`config.mk`:
```
export PLATFORM = ihp-sg13g2
export DESIGN_NAME = arith_test_controller
export DESIGN_NICKNAME = d
export VERILOG_FILES = /design/src/rtl/arith_test_pkg.sv /design/src/rtl/arith_test_controller_lfsr_gen.sv /design/src/rtl/arith_test_controller.sv
export SDC_FILE = /design/constraint.sdc
export NUM_CORES = 1
export LEC_CHECK = 0
export BUFFER_PORTS_ARGS = -buffer_cell sg13g2_buf_4
export CORE_AREA = 24 24 296 299
export DETAILED_ROUTE_END_ITERATION = 10
export DIE_AREA = 0 0 320 323
export PLACE_DENSITY = 0.65
export RECOVER_POWER = 25
export SLEW_MARGIN = 20
export SYNTH_ARGS = -nofsm -noshare
export SYNTH_HDL_FRONTEND = slang
export SYNTH_SLANG_ARGS = --single-unit
```
`constraint.sdc`:
```
create_clock -name clk -period 3.2 [get_ports clk]
set_clock_uncertainty 0.1 [all_clocks]
set_input_delay 0.64 -clock clk [delete_from_list [all_inputs] [get_ports clk]]
set_output_delay 0.64 -clock clk [all_outputs]
set_load 0.03 [all_outputs]
```
`src/rtl/arith_test_pkg.sv`:
```
// Shared constants for the arithmetic test controller: bus offsets,
// op-codes, FSM state type and the Galois LFSR tap selection.
package arith_test_pkg;

  localparam logic [3:0] ADDR_OP_A   = 4'h0;
  localparam logic [3:0] ADDR_OP_B   = 4'h4;
  localparam logic [3:0] ADDR_RESULT = 4'h8;
  localparam logic [3:0] ADDR_CTRL   = 4'hC;

  localparam logic [1:0] OP_ADD = 2'b00;
  localparam logic [1:0] OP_SUB = 2'b01;
  localparam logic [1:0] OP_XOR = 2'b10;
  localparam logic [1:0] OP_MUL = 2'b11;

  typedef enum logic {
    ST_IDLE = 1'b0,
    ST_RUN  = 1'b1
  } state_t;

  // Maximal-length Galois taps for the supported operand widths
  function automatic logic [31:0] lfsr_taps(input int unsigned width);
    case (width)
      8:       return 32'h0000_00B8;
      16:      return 32'h0000_B400;
      default: return 32'h8020_0003;
    endcase
  endfunction

endpackage

```
`src/rtl/arith_test_controller_lfsr_gen.sv`:
```
// Galois right-shift LFSR operand generator. Loads its seed on reset or
// load, advances one step whenever step is high. A zero seed becomes 1 so
// the register can never lock up.
module lfsr_gen
  import arith_test_pkg::*;
#(
  parameter int          WIDTH = 32,
  parameter logic [31:0] SEED  = 32'h0000_FFFF
) (
  input  logic             clk,
  input  logic             reset,
  input  logic             load,
  input  logic             step,
  output logic [WIDTH-1:0] q
);

  localparam logic [31:0]      TAPS32   = lfsr_taps(WIDTH);
  localparam logic [WIDTH-1:0] TAPS     = TAPS32[WIDTH-1:0];
  localparam logic [WIDTH-1:0] SEED_T   = SEED[WIDTH-1:0];
  localparam logic [WIDTH-1:0] SEED_EFF = (SEED_T == '0) ? WIDTH'(1) : SEED_T;

  // Seed on reset/load, otherwise shift right and fold taps in on a 1 out
  always_ff @(posedge clk) begin
    if (reset || load) begin
      q <= SEED_EFF;
    end else if (step) begin
      q <= (q >> 1) ^ (q[0] ? TAPS : '0);
    end
  end

endmodule

```
`src/rtl/arith_test_controller.sv`:
```
// Avalon-MM test controller for arithmetic units. Runs one operation on
// software operands or an N-iteration soak on LFSR operands, folding every
// result into an XOR signature. Optional macro ARITH_TEST_CTRL_MUL_EN turns
// op-code 11 into a single-cycle multiply; otherwise 11 behaves as xor.
module arith_test_controller
  import arith_test_pkg::*;
#(
  parameter int          WIDTH  = 32,
  parameter int          CNT_W  = 16,
  parameter logic [31:0] SEED_A = 32'h0000_FFFF,
  parameter logic [31:0] SEED_B = 32'hACE1_ACE1
) (
  input  logic             clk,
  input  logic             reset,
  input  logic [3:0]       slave_address,
  input  logic             slave_read,
  input  logic             slave_write,
  input  logic [WIDTH-1:0] slave_writedata,
  output logic [WIDTH-1:0] slave_readdata,
  output logic             busy
);

  state_t             state_q, state_d;
  logic [WIDTH-1:0]   op_a_q, op_b_q, result_q;
  logic [CNT_W-1:0]   cnt_q, n_q, cnt_inc, n_in;
  logic [1:0]         op_q;
  logic               rand_q, done_q, ovf_q;
  logic [WIDTH-1:0]   lfsr_a, lfsr_b, opnd_a, opnd_b;
  logic [WIDTH:0]     op_res;
  logic [WIDTH-1:0]   status_word, rd_mux;
  logic               wr, rd, ctrl_wr, start_req, start_zero, clr_req;
  logic               in_run, last_iter;

  // Returns {ovf, result}: carry on add, borrow on sub, high product bits on mul
  function automatic logic [WIDTH:0] apply_op(input logic [1:0] op,
                                              input logic [WIDTH-1:0] a,
                                              input logic [WIDTH-1:0] b);
`ifdef ARITH_TEST_CTRL_MUL_EN
    logic [2*WIDTH-1:0] prod;
`endif
    case (op)
      OP_ADD:  return {1'b0, a} + {1'b0, b};
      OP_SUB:  return {1'b0, a} - {1'b0, b};
`ifdef ARITH_TEST_CTRL_MUL_EN
      OP_MUL: begin
        prod = {{WIDTH{1'b0}}, a} * {{WIDTH{1'b0}}, b};
        return {|prod[2*WIDTH-1:WIDTH], prod[WIDTH-1:0]};
      end
`endif
      default: return {1'b0, a ^ b};
    endcase
  endfunction

  // A simultaneous read and write is treated as no access at all
  assign wr         = slave_write & ~slave_read;
  assign rd         = slave_read & ~slave_write;
  assign ctrl_wr    = wr && (slave_address == ADDR_CTRL);
  assign n_in       = slave_writedata[16 +: CNT_W];
  assign in_run     = (state_q == ST_RUN);
  assign start_req  = ctrl_wr && slave_writedata[0] && !in_run;
  assign start_zero = slave_writedata[1] && (n_in == '0);
  assign clr_req    = ctrl_wr && slave_writedata[4];
  assign cnt_inc    = cnt_q + CNT_W'(1);
  assign last_iter  = !rand_q || (cnt_inc == n_q);

  assign opnd_a = rand_q ? lfsr_a : op_a_q;
  assign opnd_b = rand_q ? lfsr_b : op_b_q;
  assign op_res = apply_op(op_q, opnd_a, opnd_b);

  lfsr_gen #(.WIDTH(WIDTH), .SEED(SEED_A)) u_lfsr_a (
    .clk(clk), .reset(reset), .load(start_req), .step(in_run), .q(lfsr_a)
  );

  lfsr_gen #(.WIDTH(WIDTH), .SEED(SEED_B)) u_lfsr_b (
    .clk(clk), .reset(reset), .load(start_req), .step(in_run), .q(lfsr_b)
  );

  // FSM state register
  always_ff @(posedge clk) begin
    if (reset) state_q <= ST_IDLE;
    else       state_q <= state_d;
  end

  // FSM next state: START leaves IDLE unless it is a zero-length soak
  always_comb begin
    state_d = state_q;
    case (state_q)
      ST_IDLE: if (start_req && !start_zero) state_d = ST_RUN;
      ST_RUN:  if (last_iter) state_d = ST_IDLE;
      default: state_d = ST_IDLE;
    endcase
  end

  // FSM outputs
  always_comb begin
    busy = (state_q == ST_RUN);
  end

  // Operand registers, run setup, signature accumulation and sticky flags
  always_ff @(posedge clk) begin
    if (reset) begin
      op_a_q   <= '0;
      op_b_q   <= '0;
      result_q <= '0;
      cnt_q    <= '0;
      n_q      <= '0;
      op_q     <= OP_ADD;
      rand_q   <= 1'b0;
      done_q   <= 1'b0;
      ovf_q    <= 1'b0;
    end else begin
      if (wr && slave_address == ADDR_OP_A) op_a_q <= slave_writedata;
      if (wr && slave_address == ADDR_OP_B) op_b_q <= slave_writedata;
      if (start_req) begin
        op_q     <= slave_writedata[3:2];
        rand_q   <= slave_writedata[1];
        n_q      <= n_in;
        result_q <= '0;
        cnt_q    <= '0;
        ovf_q    <= 1'b0;
        done_q   <= start_zero;
      end else if (in_run) begin
        result_q <= result_q ^ op_res[WIDTH-1:0];
        cnt_q    <= cnt_inc;
        ovf_q    <= (ovf_q & ~clr_req) | op_res[WIDTH];
        if (last_iter) done_q <= 1'b1;
      end else if (clr_req) begin
        done_q <= 1'b0;
        ovf_q  <= 1'b0;
      end
    end
  end

  // Read mux; unmapped offsets read as zero
  always_comb begin
    status_word               = '0;
    status_word[0]            = busy;
    status_word[1]            = done_q;
    status_word[2]            = ovf_q;
    status_word[16 +: CNT_W]  = cnt_q;
    case (slave_address)
      ADDR_OP_A:   rd_mux = op_a_q;
      ADDR_OP_B:   rd_mux = op_b_q;
      ADDR_RESULT: rd_mux = result_q;
      ADDR_CTRL:   rd_mux = status_word;
      default:     rd_mux = '0;
    endcase
  end

  // Registered read data, held when no clean read is presented
  always_ff @(posedge clk) begin
    if (reset)   slave_readdata <= '0;
    else if (rd) slave_readdata <= rd_mux;
  end

endmodule

```
==> qor.tcl, run 1 <==
set qor(fp.dieArea_um2) 103400
set qor(placed_cells) 2595
set qor(sum_of_buffers_and_inverters_on_the_critical_path) 4
set qor(max-vdd-ir-drop_uv) 6800
set qor(swShare) 0.1919
set qor(grt_overflow) 0
set qor(ctsLongestPathBuffers) 3
set qor(largest_net_degree_at_the_start_of_global_routing) 9
set qor(routed.top_layer) {Metal5}
set qor(crit_fanout) 8
set qor(yosys-top-cells-count) {sg13g2_nand2_1, sg13g2_dfrbpq_1, sg13g2_nor2_1}
set qor(worstSetupStartpoint) {rand_q}
set qor(max_freq_mhz) 288.3
set qor(synth_area_um2) 29210
set qor(regArea_um2) 11270
set qor(crit_slowest_cell) {sg13g2_dfrbpq_2}
set qor(final-max-slew-violation-count) 0
set qor(detailed_place.area_um2) 33290
set qor(cts_sinks) 230
set qor(synth-seq-cells) 230
set qor(fin_area_um2) 35500
set qor(area_taken_by_multi_input_logic_gates_um2) 15660
set qor(hold_class) {flop to flop}
set qor(synth_top_cells_by_area) {sg13g2_dfrbpq_1, sg13g2_nand2_1, sg13g2_a21oi_1}
set qor(cts_hold_buffers) 0
set qor(core_area_um2) 73940
set qor(tightestPinTransition_ns) 0.4411
set qor(routedWlPerCell_um) 25.61
set qor(finalHoldViolations) 0
set qor(diodes) 0
set qor(routed-via-count) 15950
set qor(crit_required_ns) 3.30
set qor(min_delay_worst_endpoint) {ovf_q}
set qor(critical_path.reg2reg.startpoint) {rand_q}
set qor(worstRegToRegCells) 25
set qor(power_leakage_nw) 2571
set qor(internal_power_mw) 5.910
set qor(synth.lib_cells_used.distinct) 35
set qor(drv_fanout) 0
set qor(wire_length_the_detailed_router_placed_on_metal2_um) 35870
set qor(tritoncts) {built}
set qor(critical_path.endpoint_type) {flop}
set qor(final_period_minus_worst_setup_slack_ns) 3.469
set qor(netSwitchingPower_mw) 1.404
set qor(rsz0062_at_grt) {true}
set qor(io_pins) 73
set qor(finalSetupViolations) 12
set qor(worst_r2r_endpoint) {result_q[31]}
set qor(metal3RoutedLength_um) 29370
set qor(die_width_um) 320
set qor(area_growth_pct) 21.55
set qor(fp.dieH_um) 323
set qor(layout_worst_path_cycle_share) 1.084
set qor(place_hpwl_um) 55510
set qor(antenna_violating_nets_post_route) 0
set qor(critical_path_cell_count) 25
set qor(first_global_vias) 15390
set qor(crit_arrival_ns) 3.56
set qor(std_cell_rows) 72
set qor(clk-insertion-delay-late_ns) 0.32
set qor(crit_top_cell) {sg13g2_o21ai_1}
set qor(post_synthesis_cell_type_with_the_largest_combined_area) {sg13g2_dfrbpq_1}
set qor(synth.yosys.warnings) 1
set qor(reg2reg_setup_slack_ns) -0.27
set qor(syn-mean-instance-area_um2) 13.99
set qor(floorplan.initialDensity) 0.3950
set qor(yosysTopAreaCellShare) 0.3858
set qor(via_per_inst) 5.939
set qor(drv.max_cap_violation_count) 0
set qor(numPortBuffers) 72
set qor(run_status) {complete, but fails checks}
set qor(track_usage) 0.08557
set qor(root_buffer) {sg13g2_buf_8}
set qor(criticalPathCategory) {flop to flop}
set qor(layoutNonFillerInstCount) 2686
set qor(ctsHtreeMaxLevel) 3
set qor(critical_path.top_delay_family) {simple AND/OR/NAND/NOR gates}
set qor(antenna_found_initial) 0
set qor(wire_length_of_the_first_global_routing_pass_um) 105100
set qor(synth_sequential_area_ratio) 0.3858
set qor(drc) 0
set qor(initialDrtViolationCount) 1073
set qor(final_net_count) 2724
set qor(floorplan.tapcells) 0
set qor(clkSlewWorstSetupHoldPaths_ns) 0.03
set qor(clock_power_share) 0.349
set qor(postSynth.topFlopCell) {sg13g2_dfrbpq_1}
set qor(pwr_density_cell_nw_per_um2) 206.1
set qor(design_power_total_mw) 7.317
set qor(critPathLaunchType) {flop}
set qor(hold_depth) 2
set qor(timing.critical_path.slowest_cell_delay_ns) 0.20
set qor(drt-pass1-iter-count) 4
set qor(numCtsBuffers) 38
set qor(filler_cell_count) 4454
set qor(worst_slack_ns) -0.2685
set qor(yosysMostFrequentCell) {sg13g2_nand2_1}
set qor(max-slew-margin-rel) 0.8241
set qor(violations) {setup timing}
set qor(timing.hold.worst.start) {ovf_q}
set qor(routed_wirelength_um) 68790
set qor(seq_pwr_share) 0.531
set qor(final_layout_size_suffix_gt1_frac) 0.07595
set qor(combPwrFrac) 0.119
set qor(finalWeightedCongestion) 0.4870
set qor(metal4RoutedLength_um) 3514
set qor(netlist_instances) 2087
## worst max path at each step
stage | slack (ns) | endpoint
2_1_floorplan | 0.07 | result_q[31]
3_3_place_gp | -0.24 | ovf_q
3_5_place_dp | -0.46 | result_q[31]
4_1_cts | -0.19 | result_q[31]
5_1_grt | -0.50 | result_q[31]
6_report | -0.27 | result_q[31]
## layout by cell type (no fill, tap or decap), types with 4 or more instances in the layout
cell type	count
sg13g2_and2_1	24
sg13g2_buf_1	483
sg13g2_nand2_2	7
sg13g2_nor4_1	14
sg13g2_nand4_1	22
sg13g2_and3_1	11
sg13g2_a21oi_2	15
sg13g2_nor4_2	10
sg13g2_nor2_2	8
sg13g2_nand2_1	309
sg13g2_a21o_1	33
sg13g2_buf_4	43
sg13g2_a21oi_1	183
sg13g2_xnor2_1	99
sg13g2_mux2_2	5
sg13g2_and4_1	4
sg13g2_dfrbpq_1	229
sg13g2_nor2b_1	71
sg13g2_buf_8	23
sg13g2_mux2_1	53
sg13g2_a221oi_1	24
sg13g2_inv_1	22
sg13g2_nor3_1	29
sg13g2_tiehi	230
sg13g2_o21ai_1	136
sg13g2_or2_1	12
sg13g2_nand2b_1	45
sg13g2_a22oi_1	69
sg13g2_nor3_2	5
sg13g2_xor2_1	80
sg13g2_buf_2	44
sg13g2_nor2_1	216
sg13g2_or3_1	7
sg13g2_nand3_1	69
sg13g2_buf_16	37
## area by class of cell
class                           count  area share
Clock buffer                       41     0.04687
Sequential cell                   230      0.3174
Tie cell                          230     0.04702
Multi-Input combinational cell   1571      0.4410
Clock inverter                      1   0.0002044
Timing Repair Buffer              591      0.1441
Inverter                           22    0.003373
## power by group through the flow
| stage | logic (mW) | registers [mW] | clock network (mW) |
|---|---|---|---|
| global placement | 0.803 | 3.92 | 0 |
| finish | 0.872 | 3.89 | 2.56 |
| global route | 0.952 | 3.89 | 2.69 |
| floorplan | 0.528 | 3.93 | 0 |
| detailed placement | 0.815 | 3.92 | 0 |
| CTS | 0.848 | 3.89 | 2.58 |
## metrics by stage
step                hold WS, ns  utilization  worst slack (ns)  TNS (ns)
floorplan                0.1675            -           0.07214         0
global placement         0.1955       0.4500           -0.2356    -1.444
detailed placement       0.1992       0.4502           -0.4603    -3.568
CTS                      0.2068       0.4803           -0.1853    -1.122
global route             0.2308       0.4801           -0.5029    -4.581
finish                   0.2101       0.4801           -0.2685    -1.380
## worst reg2reg max path: stages (launching register included)
cell and delay, ns:
sg13g2_dfrbpq_2 0.20, sg13g2_buf_8 0.10, sg13g2_nor2b_2 0.13, sg13g2_a21o_1 0.17, sg13g2_nand4_1 0.16, sg13g2_buf_8 0.12
sg13g2_buf_4 0.09, sg13g2_o21ai_1 0.14, sg13g2_xor2_1 0.15, sg13g2_nor2_1 0.06, sg13g2_or3_1 0.15, sg13g2_nor4_2 0.16
sg13g2_nand4_1 0.14, sg13g2_buf_2 0.11, sg13g2_a21oi_2 0.10, sg13g2_o21ai_1 0.11, sg13g2_a221oi_1 0.19, sg13g2_nand3_1 0.11
sg13g2_a22oi_1 0.13, sg13g2_o21ai_1 0.11, sg13g2_a21oi_2 0.08, sg13g2_xnor2_1 0.12, sg13g2_and4_1 0.19, sg13g2_o21ai_1 0.08
sg13g2_xor2_1 0.12, sg13g2_nor2_2 0.05
## metal layers
layer,vias up,GRT usage
Metal2,7286,0.2173
Metal1,8116,-
Metal3,548,0.1318
Metal5,-,0.0001982
Metal4,2,0.002112
## state kept, by name, summed over array words and instances, names as in the netlist
name            flops
u_lfsr_a.q         32
u_lfsr_b.q         32
slave_readdata     32
done_q              1
n_q                16
op_a_q             32
cnt_q              16
ovf_q               1
op_b_q             32
op_q                2
rand_q              1
busy                1
result_q           32
## cell families after synthesis
kind of cell	after synthesis	share of synthesized area
other	1	0.0002485
AND/OR/NAND/NOR	873	0.2467
XOR/XNOR	179	0.08897
buffers and inverters	285	0.08425
AO/OA/AOI/OAI	461	0.1580
flip-flops	230	0.3858
multiplexers	58	0.03603
## repair_timing
| action | in CTS | in global routing |
|---|---|---|
| setup endpoints to repair | 14 | 19 |
| resized for setup | 51 | 23 |
| setup buffers | 35 | 19 |
| pin swaps | 57 | 35 |
No activity file was read; power rests on OpenSTA's default activity.
==> run 2: changes to the inputs <==
--- a/config.mk
+++ b/config.mk
@@ -7,6 +7,7 @@
 export LEC_CHECK = 0
 export BUFFER_PORTS_ARGS = -buffer_cell sg13g2_buf_4
 export CORE_AREA = 24 24 296 299
+export CTS_BUF_LIST = sg13g2_buf_16
 export DETAILED_ROUTE_END_ITERATION = 10
 export DIE_AREA = 0 0 320 323
 export PLACE_DENSITY = 0.65
==> run 2 against run 1 <==
Effect of this change: the run still ends with setup timing unresolved; maximum frequency is 0.47% lower; final area is 0.73% higher; sequential power hardly changed; non-clock buffer count is 6 higher; power is 3.5% higher; core utilization is 0.35 points higher; sequential share of layout area is 0.23 points lower; largest cell class unchanged.
==> qor.tcl, run 2 (synthesis results as in run 1) <==
set qor(crit_slowest_cell) {sg13g2_dfrbpq_2}
set qor(clk-insertion-delay-late_ns) 0.27
set qor(reg2reg_setup_slack_ns) -0.28
set qor(layoutNonFillerInstCount) 2692
set qor(antenna_violating_nets_post_route) 0
set qor(wire_length_the_detailed_router_placed_on_metal2_um) 35940
set qor(sum_of_buffers_and_inverters_on_the_critical_path) 4
set qor(floorplan.tapcells) 0
set qor(ctsHtreeMaxLevel) 3
set qor(worst_slack_ns) -0.2850
set qor(std_cell_rows) 72
set qor(ctsLongestPathBuffers) 3
set qor(via_per_inst) 5.954
set qor(final_period_minus_worst_setup_slack_ns) 3.485
set qor(critical_path.top_delay_family) {simple AND/OR/NAND/NOR gates}
set qor(timing.critical_path.slowest_cell_delay_ns) 0.20
set qor(crit_arrival_ns) 3.54
set qor(first_global_vias) 15400
set qor(timing.hold.worst.start) {ovf_q}
set qor(critical_path.endpoint_type) {flop}
set qor(final-max-slew-violation-count) 0
set qor(routed-via-count) 16030
set qor(layout_common_cells) {sg13g2_buf_1, sg13g2_nand2_1, sg13g2_tiehi, sg13g2_dfrbpq_1, sg13g2_nor2_1}
set qor(floorplan.initialDensity) 0.3950
set qor(netSwitchingPower_mw) 1.444
set qor(max_freq_mhz) 286.9
set qor(numPortBuffers) 72
set qor(io_pins) 73
set qor(final_layout_size_suffix_gt1_frac) 0.07912
set qor(wire_length_of_the_first_global_routing_pass_um) 105300
set qor(violations) {setup timing}
set qor(crit_top_cell) {sg13g2_o21ai_1}
set qor(routed_wirelength_um) 68980
set qor(finalWeightedCongestion) 0.4870
set qor(die_width_um) 320
set qor(metal3RoutedLength_um) 29340
set qor(rsz0062_at_grt) {true}
set qor(hold_class) {flop to flop}
set qor(core_area_um2) 73940
set qor(crit_fanout) 8
set qor(layout_worst_path_cycle_share) 1.089
set qor(crit_required_ns) 3.25
set qor(fp.dieArea_um2) 103400
set qor(initialDrtViolationCount) 1058
set qor(drv_fanout) 0
set qor(largest_net_degree_at_the_start_of_global_routing) 9
set qor(critPathLaunchType) {flop}
set qor(clkSlewWorstSetupHoldPaths_ns) 0.03
set qor(diodes) 0
set qor(worstRegToRegCells) 25
set qor(tritoncts) {built}
set qor(internal_power_mw) 6.124
set qor(final_net_count) 2730
set qor(placed_cells) 2595
set qor(antenna_found_initial) 0
set qor(criticalPathCategory) {flop to flop}
set qor(tightestPinTransition_ns) 0.4525
set qor(drc) 0
set qor(grt_overflow) 0
set qor(metal4RoutedLength_um) 3662
set qor(place_hpwl_um) 55510
set qor(routedWlPerCell_um) 25.62
set qor(power_leakage_nw) 2562
set qor(drt-pass1-iter-count) 6
set qor(min_delay_worst_endpoint) {ovf_q}
set qor(swShare) 0.1908
set qor(drv.max_cap_violation_count) 0
set qor(combPwrFrac) 0.117
set qor(root_buffer) {sg13g2_buf_16}
set qor(finalSetupViolations) 14
set qor(max-slew-margin-rel) 0.8195
set qor(track_usage) 0.08556
set qor(seq_pwr_share) 0.514
set qor(clock_power_share) 0.370
set qor(critical_path.reg2reg.startpoint) {rand_q}
set qor(area_growth_pct) 22.44
set qor(worst_r2r_endpoint) {result_q[31]}
set qor(finalSetupTns_ns) -2.040
set qor(hold_depth) 2
set qor(final_common_cell) {sg13g2_buf_1}
set qor(detailed_place.area_um2) 33290
set qor(run_status) {complete, but fails checks}
set qor(max-vdd-ir-drop_uv) 5963
set qor(numCtsBuffers) 38
set qor(cts_sinks) 230
set qor(finalHoldViolations) 0
set qor(fp.dieH_um) 323
set qor(pwr_density_cell_nw_per_um2) 211.7
set qor(fin_area_um2) 35760
[run 2: changes by cell type in the layout (fill, tap and decap cells not counted), sizes merged]
cell / change
buf: +6
[run 2: area by class of cell]
| type | instances | area (µm²) |
|---|---|---|
| Sequential cell | 230 | 11270 |
| Multi-Input combinational cell | 1571 | 15670 |
| Clock inverter | 1 | 7.258 |
| Inverter | 22 | 119.8 |
| Timing Repair Buffer | 597 | 5162 |
| Tie cell | 230 | 1669 |
| Clock buffer | 41 | 1860 |
| Fill cell | 4429 | 38180 |
[run 2: worst max path at each step]
stage | cells after the start | slack (ns) | startpoint | end
global placement | 25 | -0.24 | rand_q | ovf_q
detailed placement | 27 | -0.46 | rand_q | result_q[31]
floorplan | 26 | 0.07 | rand_q | result_q[31]
global route | 27 | -0.49 | rand_q | result_q[31]
CTS | 25 | -0.18 | rand_q | result_q[31]
finish | 25 | -0.28 | rand_q | result_q[31]
[run 2: tightest hold or removal path: cells and delay by family (launching register included)]
kind               cells  cell delay (ns)
AOI/OAI and AO/OA      1             0.05
DFF                    1             0.17
and+or+nand+nor        1             0.04
[run 2: layer usage]
metal | vias to the layer above | track usage | share of wire
Metal1 | 8135 | - | -
Metal4 | 2 | 0.001946 | 0.053
Metal5 | - | 0 | 0.00061
Metal2 | 7308 | 0.2183 | 0.52
Metal3 | 584 | 0.1313 | 0.43
[run 2: power groups by stage]
stage	registers, mW	clock network (mW)	logic, mW
after floorplan	3.93	0	0.528
after global placement	3.92	0	0.803
after detailed placement	3.92	0	0.815
after CTS	3.89	2.82	0.850
after global routing	3.89	2.93	0.963
final	3.89	2.80	0.883
[run 2: timing repair]
| item | CTS | global route |
|---|---|---|
| setup buffers | 38 | 22 |
| setup endpoints to repair | 14 | 19 |
| hold buffers | 0 | 0 |
| pin swaps | 56 | 41 |
| gates resized for setup | 50 | 32 |
[run 2: metrics by stage]
step | util | setup slack, ns | hold slack (ns) | power (mW)
after floorplan | - | 0.07214 | 0.1675 | 4.462
after global placement | 0.4500 | -0.2356 | 0.1955 | 4.723
after detailed placement | 0.4502 | -0.4603 | 0.1992 | 4.736
after CTS | 0.4832 | -0.1849 | 0.2066 | 7.562
after global routing | 0.4836 | -0.4876 | 0.2305 | 7.782
final | 0.4836 | -0.2850 | 0.2090 | 7.571
==> run 3: changes to the inputs <==
--- a/config.mk
+++ b/config.mk
@@ -6,11 +6,11 @@
 export NUM_CORES = 1
 export LEC_CHECK = 0
 export BUFFER_PORTS_ARGS = -buffer_cell sg13g2_buf_4
-export CORE_AREA = 24 24 296 299
+export CORE_AREA = 35 35 307 310
 export CTS_BUF_LIST = sg13g2_buf_16
 export DETAILED_ROUTE_END_ITERATION = 10
-export DIE_AREA = 0 0 320 323
-export PLACE_DENSITY = 0.65
+export DIE_AREA = 0 0 342 345
+export PLACE_DENSITY = 0.63
 export RECOVER_POWER = 25
 export SLEW_MARGIN = 20
 export SYNTH_ARGS = -nofsm -noshare
==> constraint.sdc (replaced) <==
create_clock -name clk -period 4.46 [get_ports clk]
set_clock_uncertainty 0.1 [all_clocks]
set_input_delay 0.892 -clock clk [delete_from_list [all_inputs] [get_ports clk]]
set_output_delay 0.892 -clock clk [all_outputs]
set_load 0.03 [all_outputs]
==> run 3 against run 2 <==
Effect of this change: the run now ends clean; hold slack got worse by 0.0030 ns; sequential share of layout area increased by 3.3 points; count of clock-buffer cells in the layout unchanged; register-to-register slack improved by 0.65 ns; worst setup slack improved by 0.65 ns; sequential power decreased by 28%; global-route usage decreased by 1.7 points; maximum frequency decreased by 15%; final cell count decreased by 13%; critical path depth decreased by 2; power decreased by 30%; core utilization decreased by 4.5 points; largest power group unchanged; highest routed layer unchanged.
==> qor.tcl, run 3 (synthesis results as in run 1) <==
set qor(run_status) {complete, no violations}
set qor(criticalPathCategory) {flop to flop}
set qor(root_buffer) {sg13g2_buf_16}
set qor(std_cell_rows) 72
set qor(clock_power_share) 0.377
set qor(final_layout_size_suffix_gt1_frac) 0.04284
set qor(internal_power_mw) 4.319
set qor(crit_arrival_ns) 4.13
set qor(worstRegToRegCells) 23
set qor(combPwrFrac) 0.098
set qor(max_freq_mhz) 244.4
set qor(fp.dieH_um) 345
set qor(hold_depth) 2
set qor(critPathLaunchType) {flop}
set qor(cts_sinks) 230
set qor(cts.repair.resized) 0
set qor(finalSetupViolations) 0
set qor(fin_worst_hold_slack_ns) 0.2060
set qor(first_global_vias) 14180
set qor(design_power_total_mw) 5.313
set qor(crit_required_ns) 4.50
set qor(routed_wirelength_um) 63310
set qor(clkSlewWorstSetupHoldPaths_ns) 0.03
set qor(max-slew-margin-rel) 0.7408
set qor(wire_length_the_detailed_router_placed_on_metal2_um) 32180
set qor(metal3RoutedLength_um) 28800
set qor(numCtsBuffers) 38
set qor(layout_worst_path_cycle_share) 0.9172
set qor(crit_fanout) 8
set qor(critical_path.endpoint_type) {flop}
set qor(routed-via-count) 14350
set qor(drc) 0
set qor(numPortBuffers) 72
set qor(fp.dieArea_um2) 118000
set qor(finalWeightedCongestion) 0.4889
set qor(swShare) 0.1866
set qor(tritoncts) {built}
set qor(floorplan.tapcells) 0
set qor(tightestPinTransition_ns) 0.6498
set qor(grt_overflow) 0
set qor(netSwitchingPower_mw) 0.9912
set qor(pwr_density_cell_nw_per_um2) 164.0
set qor(hold_class) {flop to flop}
set qor(ctsLongestPathBuffers) 3
set qor(finalHoldViolations) 0
set qor(seq_pwr_share) 0.525
set qor(routedWlPerCell_um) 27.12
set qor(io_pins) 73
set qor(finalSetupTns_ns) 0
set qor(floorplan.initialDensity) 0.3950
set qor(drv_fanout) 0
set qor(area_taken_by_multi_input_logic_gates_um2) 15470
set qor(core_area_um2) 73940
set qor(metal4RoutedLength_um) 2288
set qor(place_hpwl_um) 51340
set qor(wire_length_of_the_first_global_routing_pass_um) 97120
set qor(final-max-slew-violation-count) 0
set qor(largest_net_degree_at_the_start_of_global_routing) 9
set qor(track_usage) 0.06849
set qor(drv.max_cap_violation_count) 0
set qor(final_net_count) 2372
set qor(max-vdd-ir-drop_uv) 7354
set qor(regArea_um2) 11270
set qor(antenna_violating_nets_post_route) 0
set qor(ctsHtreeMaxLevel) 3
set qor(power_leakage_nw) 2728
set qor(final_period_minus_worst_setup_slack_ns) 4.091
set qor(initialDrtViolationCount) 814
set qor(clk-insertion-delay-late_ns) 0.26
set qor(antenna_found_initial) 0
set qor(filler_cell_count) 4588
set qor(layout_common_cells) {sg13g2_nand2_1, sg13g2_dfrbpq_1, sg13g2_tiehi, sg13g2_nor2_1, sg13g2_buf_1}
set qor(area_growth_pct) 10.95
set qor(via_per_inst) 6.147
set qor(rsz0062_at_grt) {false}
set qor(final_common_cell) {sg13g2_nand2_1}
set qor(drt-pass1-iter-count) 5
set qor(die_width_um) 342
set qor(diodes) 0
run 3: power groups by stage:
stage	Sequential, mW	Clock (mW)	Combinational [mW]
after detailed placement	2.81	0	0.521
after global placement	2.81	0	0.517
after CTS	2.79	2.02	0.525
final	2.79	2.00	0.520
after floorplan	2.82	0	0.379
after global routing	2.79	2.10	0.575
run 3: critical path: stages, from the launching register on:
cell             delay (ns)
sg13g2_dfrbpq_1        0.25
sg13g2_buf_1           0.19
sg13g2_buf_1           0.20
sg13g2_buf_1           0.20
sg13g2_nor2b_1         0.08
sg13g2_a21oi_1         0.16
sg13g2_xnor2_1         0.15
sg13g2_or3_1           0.15
sg13g2_a221oi_1        0.37
sg13g2_nand4_1         0.20
sg13g2_o21ai_1         0.12
sg13g2_or4_1           0.13
sg13g2_nand4_1         0.25
sg13g2_and2_1          0.18
sg13g2_o21ai_1         0.10
sg13g2_nor2_1          0.09
sg13g2_a21oi_2         0.14
sg13g2_nand2_1         0.09
sg13g2_a21oi_1         0.16
sg13g2_a21o_1          0.15
sg13g2_o21ai_1         0.11
sg13g2_a221oi_1        0.19
sg13g2_xnor2_1         0.15
sg13g2_o21ai_1         0.07
run 3: through the flow:
| stage | worst slack, ns | utilization | instance area (µm²) | instances |
|---|---|---|---|---|
| global route | 0.0008904 | 0.4382 | 32400 | 2334 |
| floorplan | 1.332 | - | 30870 | 2316 |
| finish | 0.3692 | 0.4382 | 32400 | 2334 |
| global placement | 0.5025 | 0.4162 | 30770 | 2290 |
| detailed placement | 0.3955 | 0.4162 | 30770 | 2290 |
| CTS | 0.3806 | 0.4415 | 32640 | 2332 |
run 3: worst paths after layout:
| check | start | end | slack (ns) |
|---|---|---|---|
| max | rand_q | ovf_q | 0.37 |
| min | n_q[11] | n_q[11] | 0.21 |
| max reg2reg | rand_q | ovf_q | 0.37 |
| min reg2reg | n_q[11] | n_q[11] | 0.21 |
run 3: cell type report:
cell class / instances / area share
inverters: 22 / 0.003696
multi-input cells: 1571 / 0.4775
repair buffers: 239 / 0.06199
clock buffers: 41 / 0.05739
clock inverters: 1 / 0.0002240
flip-flops and latches: 230 / 0.3477
tie cells: 230 / 0.05151
run 3: what timing repair did:
item,CTS,global route
setup buffers,0,2
hold buffers,0,0
endpoints found under the setup margin,0,1
run 3: metal layers:
layer	global-route usage	vias to the layer above	share of wire
Metal3	0.1136	388	0.45
Metal1	-	7399	-
Metal2	0.1650	6555	0.51
Metal5	0	-	0.00066
Metal4	0.0003573	6	0.036
